==> src/rtl/dcache_pkg.sv <==
// dcache_pkg: shared field widths, tag-word bit positions and FSM states for the data-cache controller
package dcache_pkg;
   localparam int TAG_W     = 23;
   localparam int IDX_W     = 4;
   localparam int OFS_W     = 5;
   localparam int VALID_BIT = 24;
   localparam int DIRTY_BIT = 23;
   localparam int LINE_W    = 256;
   typedef enum logic [2:0] {
      S_IDLE,
      S_MISS,
      S_WRITEBACK,
      S_REFILL,
      S_REFILL_DONE
   } state_t;
endpackage

==> src/rtl/dcache_word_mux.sv <==
// dcache_word_mux: extracts the selected 32-bit word of a line and builds the line with that word replaced
module dcache_word_mux
   import dcache_pkg::*;
(
   input  logic [LINE_W-1:0] line,
   input  logic [2:0]        sel,
   input  logic [31:0]       wdata,
   output logic [31:0]       rdata,
   output logic [LINE_W-1:0] merged
);
   logic [7:0] sh;
   assign sh     = {sel, 5'b0};
   assign rdata  = line[sh +: 32];
   assign merged = (line & ~({{(LINE_W-32){1'b0}}, 32'hFFFF_FFFF} << sh))
                 | ({{(LINE_W-32){1'b0}}, wdata} << sh);
endmodule

==> src/rtl/dcache_ctrl.sv <==
// dcache_ctrl: write-back data-cache controller serving hits from the SRAM and running write-back/refill on misses
module dcache_ctrl
   import dcache_pkg::*;
(
   input  logic              clk_i,
   input  logic              rst_i,
   input  logic [31:0]       cpu_addr_i,
   input  logic [31:0]       cpu_data_i,
   input  logic              cpu_mem_read_i,
   input  logic              cpu_mem_write_i,
   output logic [31:0]       cpu_data_o,
   output logic              cpu_stall_o,
   output logic [IDX_W-1:0]  sram_addr_o,
   output logic [24:0]       sram_tag_o,
   output logic [LINE_W-1:0] sram_data_o,
   output logic              sram_enable_o,
   output logic              sram_write_o,
   input  logic [24:0]       sram_tag_i,
   input  logic [LINE_W-1:0] sram_data_i,
   input  logic              sram_hit_i,
   output logic [31:0]       mem_addr_o,
   output logic [LINE_W-1:0] mem_data_o,
   output logic              mem_enable_o,
   output logic              mem_write_o,
   input  logic [LINE_W-1:0] mem_data_i,
   input  logic              mem_ack_i
);
   state_t state, state_nxt;
   logic [LINE_W-1:0] line_buf, merged;
   logic [IDX_W-1:0] idx;
   logic [TAG_W-1:0] tag;
   logic req, idle, fill;
   logic unused_ok;
   assign req       = cpu_mem_read_i | cpu_mem_write_i;
   assign idx       = cpu_addr_i[OFS_W +: IDX_W];
   assign tag       = cpu_addr_i[31 -: TAG_W];
   assign idle      = state == S_IDLE;
   assign fill      = state == S_REFILL_DONE;
   assign unused_ok = &{1'b0, cpu_addr_i[1:0]};
   dcache_word_mux u_word_mux (
      .line   (sram_data_i),
      .sel    (cpu_addr_i[4:2]),
      .wdata  (cpu_data_i),
      .rdata  (cpu_data_o),
      .merged (merged)
   );
   always_ff @(posedge clk_i or negedge rst_i) begin
      if (!rst_i) begin
         state    <= S_IDLE;
         line_buf <= '0;
      end else begin
         state <= state_nxt;
         if (state == S_REFILL && mem_ack_i) line_buf <= mem_data_i;
      end
   end
   always_comb begin
      state_nxt = state;
      case (state)
         S_IDLE:      state_nxt = req && !sram_hit_i ? S_MISS : S_IDLE;
         S_MISS:      state_nxt = sram_tag_i[VALID_BIT] && sram_tag_i[DIRTY_BIT] ? S_WRITEBACK : S_REFILL;
         S_WRITEBACK: state_nxt = mem_ack_i ? S_REFILL : S_WRITEBACK;
         S_REFILL:    state_nxt = mem_ack_i ? S_REFILL_DONE : S_REFILL;
         default:     state_nxt = S_IDLE;
      endcase
   end
   assign cpu_stall_o   = idle ? req & ~sram_hit_i : 1'b1;
   assign sram_addr_o   = idx;
   assign sram_enable_o = req | ~idle;
   assign sram_write_o  = idle ? req & cpu_mem_write_i & sram_hit_i : fill;
   // a freshly filled line is clean; a store hit marks it dirty
   assign sram_tag_o    = {1'b1, ~fill, tag};
   assign sram_data_o   = fill ? line_buf : merged;
   assign mem_enable_o  = state == S_WRITEBACK || state == S_REFILL;
   assign mem_write_o   = state == S_WRITEBACK;
   assign mem_addr_o    = mem_write_o ? {sram_tag_i[TAG_W-1:0], idx, 5'b0}
                        : state == S_REFILL ? {cpu_addr_i[31:5], 5'b0} : 32'h0;
   assign mem_data_o    = mem_write_o ? sram_data_i : '0;
endmodule
==> config.mk <==
export PLATFORM = ihp-sg13g2
export DESIGN_NAME = dcache_ctrl
export DESIGN_NICKNAME = d
export VERILOG_FILES = /design/src/rtl/dcache_pkg.sv /design/src/rtl/dcache_word_mux.sv /design/src/rtl/dcache_ctrl.sv
export SDC_FILE = /design/constraint.sdc
export NUM_CORES = 1
export LEC_CHECK = 0
export BUFFER_PORTS_ARGS = -buffer_cell sg13g2_buf_2
export CORE_AREA = 22 22 392 395
export CTS_BUF_LIST = sg13g2_buf_4
export DETAILED_ROUTE_END_ITERATION = 7
export DIE_AREA = 0 0 414 417
export PLACE_DENSITY = 0.57
export SYNTH_ARGS = -nofsm -noshare
export SYNTH_HDL_FRONTEND = slang
export SYNTH_SLANG_ARGS = --single-unit
==> constraint.sdc <==
create_clock -name clk_i -period 1.1 [get_ports clk_i]
set_input_delay 0 -clock clk_i [delete_from_list [all_inputs] [get_ports clk_i]]
set_output_delay 0 -clock clk_i [all_outputs]
set_load 0.02 [all_outputs]
==> flow_metrics.env, run 1 <==
export IMPL_status="complete, but fails checks"
export IMPL_violations="negative setup slack"
export IMPL_clock_skew_ns=0.0277
export IMPL_relSlewSlack_pct=85.3
export IMPL_final_net_count=4710
export IMPL_cts_root_buffer="buf_4"
export IMPL_peakVddDrop_mv=35.0
export IMPL_ant_nets=0
export IMPL_critPathSlowestCell="dfrbpq_2"
export IMPL_core_area_sq_um=137000
export IMPL_hold_path_class="in2reg"
export IMPL_crit_chain="nor2_2 -> buf_8 -> and2_2 -> buf_8 -> buf_16 -> buf_16 -> buf_4 -> a22oi_1 -> buf_2"
export IMPL_p_per_area_nw_per_um2=937
export IMPL_metal4_usage_pct=2.07
export IMPL_grt_util_metal3_pct=24.1
export IMPL_maxCapViolCount=0
export IMPL_grtUsageTotal_pct=16.3
export IMPL_synthCells=2345
export IMPL_grt_pass1_wl_mm=287
export IMPL_route_vias_total=27139
export IMPL_syn_area_per_cell_sq_um=15.7
export IMPL_yosysSeqAreaShare_pct=34.5
export IMPL_fin_setup_tns_ns=-226.61
export IMPL_clkTransAtPathRegs_ns=0.05
export IMPL_critPathKind="reg2out"
export IMPL_clock_fmax_mhz=632
export IMPL_die_w_um=414
export IMPL_report_final_slew_viol_count=0
export IMPL_fin_ws_ns=-0.483
export IMPL_yosysUniqueCellTypes=27
export IMPL_htreeDepth=3
export IMPL_min_period_ns=1.58
export IMPL_antenna_found_initial=20
export IMPL_crit_path_max_fanout=5
export IMPL_cts_tree="done"
export IMPL_power_w=0.0565
export IMPL_grt_max_degree=9
export IMPL_hold_ws_ns=0.0795
export IMPL_vias_per_cell=6.55
export IMPL_critPathRequiredTime_ns=1.10
export IMPL_area_growth_pct=63.7
export IMPL_start_util_pct=26.9
export IMPL_grt_ovfl_total=0
export IMPL_clock_sinks=259
export IMPL_setup_violations=758
export IMPL_detail_route_wl_per_cell_um=55.0
export IMPL_pin_count=1217
export IMPL_dpl_hpwl_mm=198
export IMPL_metal2_usage_pct=40.9
export IMPL_hold_viol=0
export IMPL_clk_path_buf_depth=3
export IMPL_port_buffers=1208
export IMPL_dr_pass1_iters=5
export IMPL_drv_fanout=0
export IMPL_drt_iter0_drc=2432
export IMPL_drc_errors=0
export IMPL_clock_latency_ns=0.47
export IMPL_cp_start_kind="register"
export IMPL_die_h_um=417
export IMPL_ys_warn_count=1
export IMPL_taps=0
export IMPL_period_share_pct=144
export IMPL_worstPathArrival_ns=1.58
export IMPL_layout_drive_gt1_share_pct=40.5
export IMPL_numCtsBuffers=63
export IMPL_top_usage_layer="Metal2"
export IMPL_gp_congestion=0.668
export IMPL_cp_slowest_stage_delay_ns=0.20
export IMPL_drt_wl_total_mm=228
export IMPL_rows=98
export IMPL_grt_setup_unrepaired="yes"
export IMPL_grt_pass1_vias=26213
export IMPL_netlist_area_sq_um=36800
export IMPL_dieArea_sq_um=173000
export IMPL_crit_path_end_kind="output port"
export IMPL_tightestPinTransition_ns=0.368
export IMPL_ys_ff_latch=259
export IMPL_final_util_pct=44.1
export IMPL_leakagePower_nw=5370
repair_timing:
action                     CTS  global route
setup buffers               19             7
pin swaps                  136            38
hold endpoints to repair   288            18
setup endpoints to repair  721           816
gates resized for setup    248            59
hold buffers               263            18
cell usage in the layout (no fill, tap or decap):
| master | netlist | final |
|---|---|---|
| nand2_1 | 154 | 154 |
| nor3_1 | 4 | 3 |
| nor3_2 | 0 | 1 |
| buf_8 | 32 | 216 |
| or3_1 | 2 | 2 |
| nand2b_1 | 26 | 26 |
| nor2_1 | 3 | 2 |
| mux2_2 | 0 | 5 |
| nand3b_1 | 3 | 3 |
| buf_2 | 126 | 1211 |
| inv_8 | 0 | 1 |
| dfrbpq_1 | 259 | 256 |
| buf_1 | 140 | 183 |
| and3_1 | 1 | 1 |
| nor2_2 | 1 | 2 |
| inv_4 | 0 | 4 |
| buf_4 | 44 | 150 |
| tiehi | 1 | 1 |
| o21ai_1 | 98 | 98 |
| a22oi_1 | 448 | 448 |
| inv_2 | 2 | 18 |
| and2_2 | 0 | 12 |
| buf_16 | 0 | 55 |
| tielo | 1 | 5 |
| a221oi_1 | 1 | 1 |
| inv_1 | 227 | 246 |
| nand3_1 | 2 | 2 |
| a21oi_1 | 25 | 25 |
| and2_1 | 293 | 281 |
| or2_1 | 1 | 1 |
| dfrbpq_2 | 0 | 3 |
| dlygate4sd3_1 | 0 | 281 |
| nor2b_1 | 35 | 35 |
| antennanp | 0 | 1 |
| mux2_1 | 352 | 347 |
| mux4_1 | 64 | 64 |
kinds of logic after synthesis:
kind of cell | count (synthesis) | synth area share (%)
mux | 416 | 24.0
other cells | 2 | 0.0394
flops | 259 | 34.5
simple gates | 525 | 12.2
buf+inv | 571 | 13.0
compound gates | 572 | 16.3
worst max-delay path, delay by kind of cell (launching register included):
family / cells / cell delay, ns
buffers and inverters: 6 / 0.58
DFF: 1 / 0.20
and+or+nand+nor: 2 / 0.20
AOI/OAI and AO/OA: 1 / 0.12
sequential cells by signal, summed over array words and instances, names as in the netlist:
name,count
line_buf,256
state,3
path summary, 6_finish.rpt:
kind,startpoint,to,slack (ns),depth (start not counted)
max in group asynchronous,rst_i,line_buf[40]$_DFFE_PN0P_,0.43,5
min reg2reg,line_buf[102]$_DFFE_PN0P_,line_buf[102]$_DFFE_PN0P_,0.32,1
max,state[0]$_DFF_PN0_,sram_data_o[57],-0.48,9
max reg2reg,state[0]$_DFF_PN0_,line_buf[29]$_DFFE_PN0P_,-0.31,7
min,mem_data_i[80],line_buf[80]$_DFFE_PN0P_,0.08,3
min in group asynchronous,rst_i,line_buf[239]$_DFFE_PN0P_,0.29,4
cell type report:
| cell class | instances | area (sq um) |
|---|---|---|
| fillers | 8347 | 76600 |
| repair buffers | 2031 | 25700 |
| multi-input cells | 1513 | 19400 |
| flip-flops and latches | 259 | 12700 |
| inverters | 229 | 1260 |
| clock buffers | 65 | 943 |
| clock inverters | 40 | 269 |
| tie cells | 6 | 43.5 |
| diodes | 1 | 5.44 |
power breakdown:
group	switching (W)	total [W]	internal, W
Combinational	0.0148	0.0303	0.0156
Sequential	0.00172	0.0210	0.0192
Clock	0.00294	0.00526	0.00233
Total	0.0194	0.0565	0.0371
metal layers:
layer	routed length, um	up-vias
Metal1	-	11990
Metal2	114000	13502
Metal3	93700	1596
Metal4	19400	51
Metal5	557	-
stage by stage:
| stage | area, sq um | setup slack (ns) | cells |
|---|---|---|---|
| 3_5_place_dp | 51200 | -0.308 | 3731 |
| 6_report | 60300 | -0.483 | 4144 |
| 3_3_place_gp | 51100 | -0.203 | 3728 |
| 5_1_grt | 60300 | -0.666 | 4143 |
| 4_1_cts | 59400 | -0.543 | 4118 |
| 2_1_floorplan | 36900 | 0.0999 | 2349 |
synth_stat cells:
cell type	number	area [sq um]
a22oi_1	448	4860
tielo	1	7.26
buf_1	140	1020
nand2_1	154	1120
and3_1	1	12.7
inv_2	2	14.5
a221oi_1	1	14.5
buf_2	126	1140
o21ai_1	98	889
inv_1	227	1240
nand3b_1	3	38.1
dfrbpq_1	259	12700
nor2_1	3	21.8
nor2_2	1	10.9
buf_4	44	639
or2_1	1	9.07
and2_1	293	2660
buf_8	32	755
nor3_1	4	36.3
mux2_1	352	6390
tiehi	1	7.26
a21oi_1	25	227
or3_1	2	25.4
nor2b_1	35	318
mux4_1	64	2440
nand2b_1	26	236
nand3_1	2	18.1
Power figures use the tool's default switching activity.
==> inputs of run 2 (changes only) <==
Settings changed: CELL_PAD_IN_SITES_DETAIL_PLACEMENT from default to 0, CELL_PAD_IN_SITES_GLOBAL_PLACEMENT from default to 1, CORE_AREA 22 22 392 395 to 22 22 394 397, DIE_AREA 0 0 414 417 to 0 0 416 419, PLACE_DENSITY 0.57 to 0.7.
==> flow_metrics.env, run 2 (synthesis results as in run 1) <==
export IMPL_die_w_um=416
export IMPL_ant_nets=0
export IMPL_final_net_count=4758
export IMPL_rows=99
export IMPL_fill_cells=8621
export IMPL_placed_cell_area_sq_um=51400
export IMPL_critPathKind="reg2out"
export IMPL_ff_latch_area_sq_um=12700
export IMPL_layout_drive_gt1_share_pct=40.4
export IMPL_min_period_ns=1.66
export IMPL_die_h_um=419
export IMPL_cts_root_buffer="buf_4"
export IMPL_clkTransAtPathRegs_ns=0.06
export IMPL_taps=0
export IMPL_clock_latency_ns=0.49
export IMPL_dpl_hpwl_mm=196
export IMPL_start_util_pct=26.5
export IMPL_route_vias_total=27365
export IMPL_grt_ovfl_total=0
export IMPL_clock_fmax_mhz=602
export IMPL_clk_path_buf_depth=3
export IMPL_p_per_area_nw_per_um2=950
export IMPL_metal4_length_mm=19.0
export IMPL_largest_reg_flops=256
export IMPL_dp_cells=3754
export IMPL_fin_ws_ns=-0.561
export IMPL_grtUsageTotal_pct=16.0
export IMPL_grt_max_degree=9
export IMPL_detail_route_wl_per_cell_um=53.9
export IMPL_relSlewSlack_pct=86.1
export IMPL_clock_skew_ns=0.0410
export IMPL_final_cell_mix="1260 x buf_2, 448 x a22oi_1, 344 x mux2_1"
export IMPL_core_area_sq_um=139000
export IMPL_wl_metal2_mm=114
export IMPL_cp_start_kind="register"
export IMPL_pin_count=1217
export IMPL_cts_tree="done"
export IMPL_period_share_pct=151
export IMPL_gp_congestion=0.658
export IMPL_status="complete, but fails checks"
export IMPL_tightestPinTransition_ns=0.348
export IMPL_grt_pass1_wl_mm=286
export IMPL_mostFrequentLayoutCell="buf_2"
export IMPL_grt_pass1_vias=26409
export IMPL_setup_violations=768
export IMPL_leakagePower_nw=5480
export IMPL_hold_viol=0
export IMPL_worstPathArrival_ns=1.66
export IMPL_metal3WireLength_mm=92.9
export IMPL_crit_path_max_fanout=8
export IMPL_report_final_slew_viol_count=0
export IMPL_dr_pass1_iters=5
export IMPL_antenna_found_initial=8
export IMPL_critPathRequiredTime_ns=1.10
export IMPL_maxCapViolCount=0
export IMPL_multi_input_comb_area_sq_um=19400
export IMPL_htreeDepth=3
export IMPL_peakVddDrop_mv=24.0
export IMPL_drt_wl_total_mm=226
export IMPL_fin_area_sq_um=60100
export IMPL_drc_errors=0
export IMPL_crit_path_end_kind="output port"
export IMPL_hold_path_class="in2reg"
export IMPL_post_place_ws_ns=-0.535
export IMPL_numCtsBuffers=61
export IMPL_largest_register="line_buf"
export IMPL_vias_per_cell=6.52
export IMPL_drt_iter0_drc=2699
export IMPL_drv_fanout=0
export IMPL_hold_ws_ns=0.0768
export IMPL_clock_sinks=259
export IMPL_port_buffers=1208
export IMPL_violations="negative setup slack"
export IMPL_stdcell_count=4194
export IMPL_grt_setup_unrepaired="yes"
export IMPL_area_growth_pct=63.1
export IMPL_dieArea_sq_um=174000
export IMPL_top_regs="line_buf: 256 flops, state: 3 flops"
run 2: changes by cell type in the layout (fill, tap and decap cells not counted), moves of 3 or more:
cell / change
buf_1: +22
buf_8: -16
mux2_1: -3
inv_4: +6
inv_1: +4
buf_2: +49
buf_16: -13
inv_2: -10
mux2_2: +3
dlygate4sd3_1: +9
run 2: worst paths after layout:
kind                       slack (ns)                         to  cells after the start                      start
max in group asynchronous        0.19   line_buf[18]$_DFFE_PN0P_                      7                      rst_i
min in group asynchronous        0.18  line_buf[249]$_DFFE_PN0P_                      3                      rst_i
min                              0.08  line_buf[199]$_DFFE_PN0P_                      3            mem_data_i[199]
min reg2reg                      0.32  line_buf[203]$_DFFE_PN0P_                      1  line_buf[203]$_DFFE_PN0P_
max                             -0.56            sram_data_o[26]                      9         state[0]$_DFF_PN0_
max reg2reg                     -0.23   line_buf[53]$_DFFE_PN0P_                      7         state[1]$_DFF_PN0_
run 2: metal layers:
metal | share of wire, % | track usage (%)
Metal2 | 50 | 40.1
Metal3 | 41 | 23.4
Metal4 | 8.4 | 2.16
Metal5 | 0.088 | 0
run 2: timing repair:
| action | in CTS | in global routing |
|---|---|---|
| setup endpoints to repair | 776 | 790 |
| hold endpoints to repair | 288 | 27 |
| cloned | 0 | 0 |
| pin swaps | 69 | 27 |
| hold buffers | 263 | 27 |
| setup buffers | 38 | 9 |
| gates resized for setup | 210 | 66 |
run 2: power by group:
| part | internal (W) | total (W) | switching [W] |
|---|---|---|---|
| logic | 0.0159 | 0.0308 | 0.0149 |
| registers | 0.0192 | 0.0209 | 0.00170 |
| clock network | 0.00234 | 0.00540 | 0.00306 |
run 2: stage by stage:
stage | setup TNS [ns] | util (%) | power [W]
6_report | -261.44 | 43.2 | 0.0571
3_3_place_gp | -35.96 | 36.9 | 0.0473
5_1_grt | -361.33 | 43.2 | 0.0593
4_1_cts | -288.52 | 42.3 | 0.0557
2_1_floorplan | 0 | - | 0.0349
3_5_place_dp | -92.24 | 36.9 | 0.0475
run 2: final cells by class:
type                       count  share of cell area, %
antenna                        2                 0.0181
clock buffer                  65                   1.57
clock inverter                39                  0.456
inverter                     229                   2.09
multi-input combinational   1513                   32.3
sequential                   259                   21.1
tie                            6                 0.0725
timing repair buffer        2081                   42.4
run 2: critical path, cell delays in order, from the launching register on:
cell,delay [ns]
dfrbpq_2,0.20
nor2_2,0.08
buf_8,0.10
and2_2,0.15
buf_16,0.11
buf_2,0.10
buf_16,0.09
buf_1,0.08
a22oi_1,0.12
buf_2,0.14
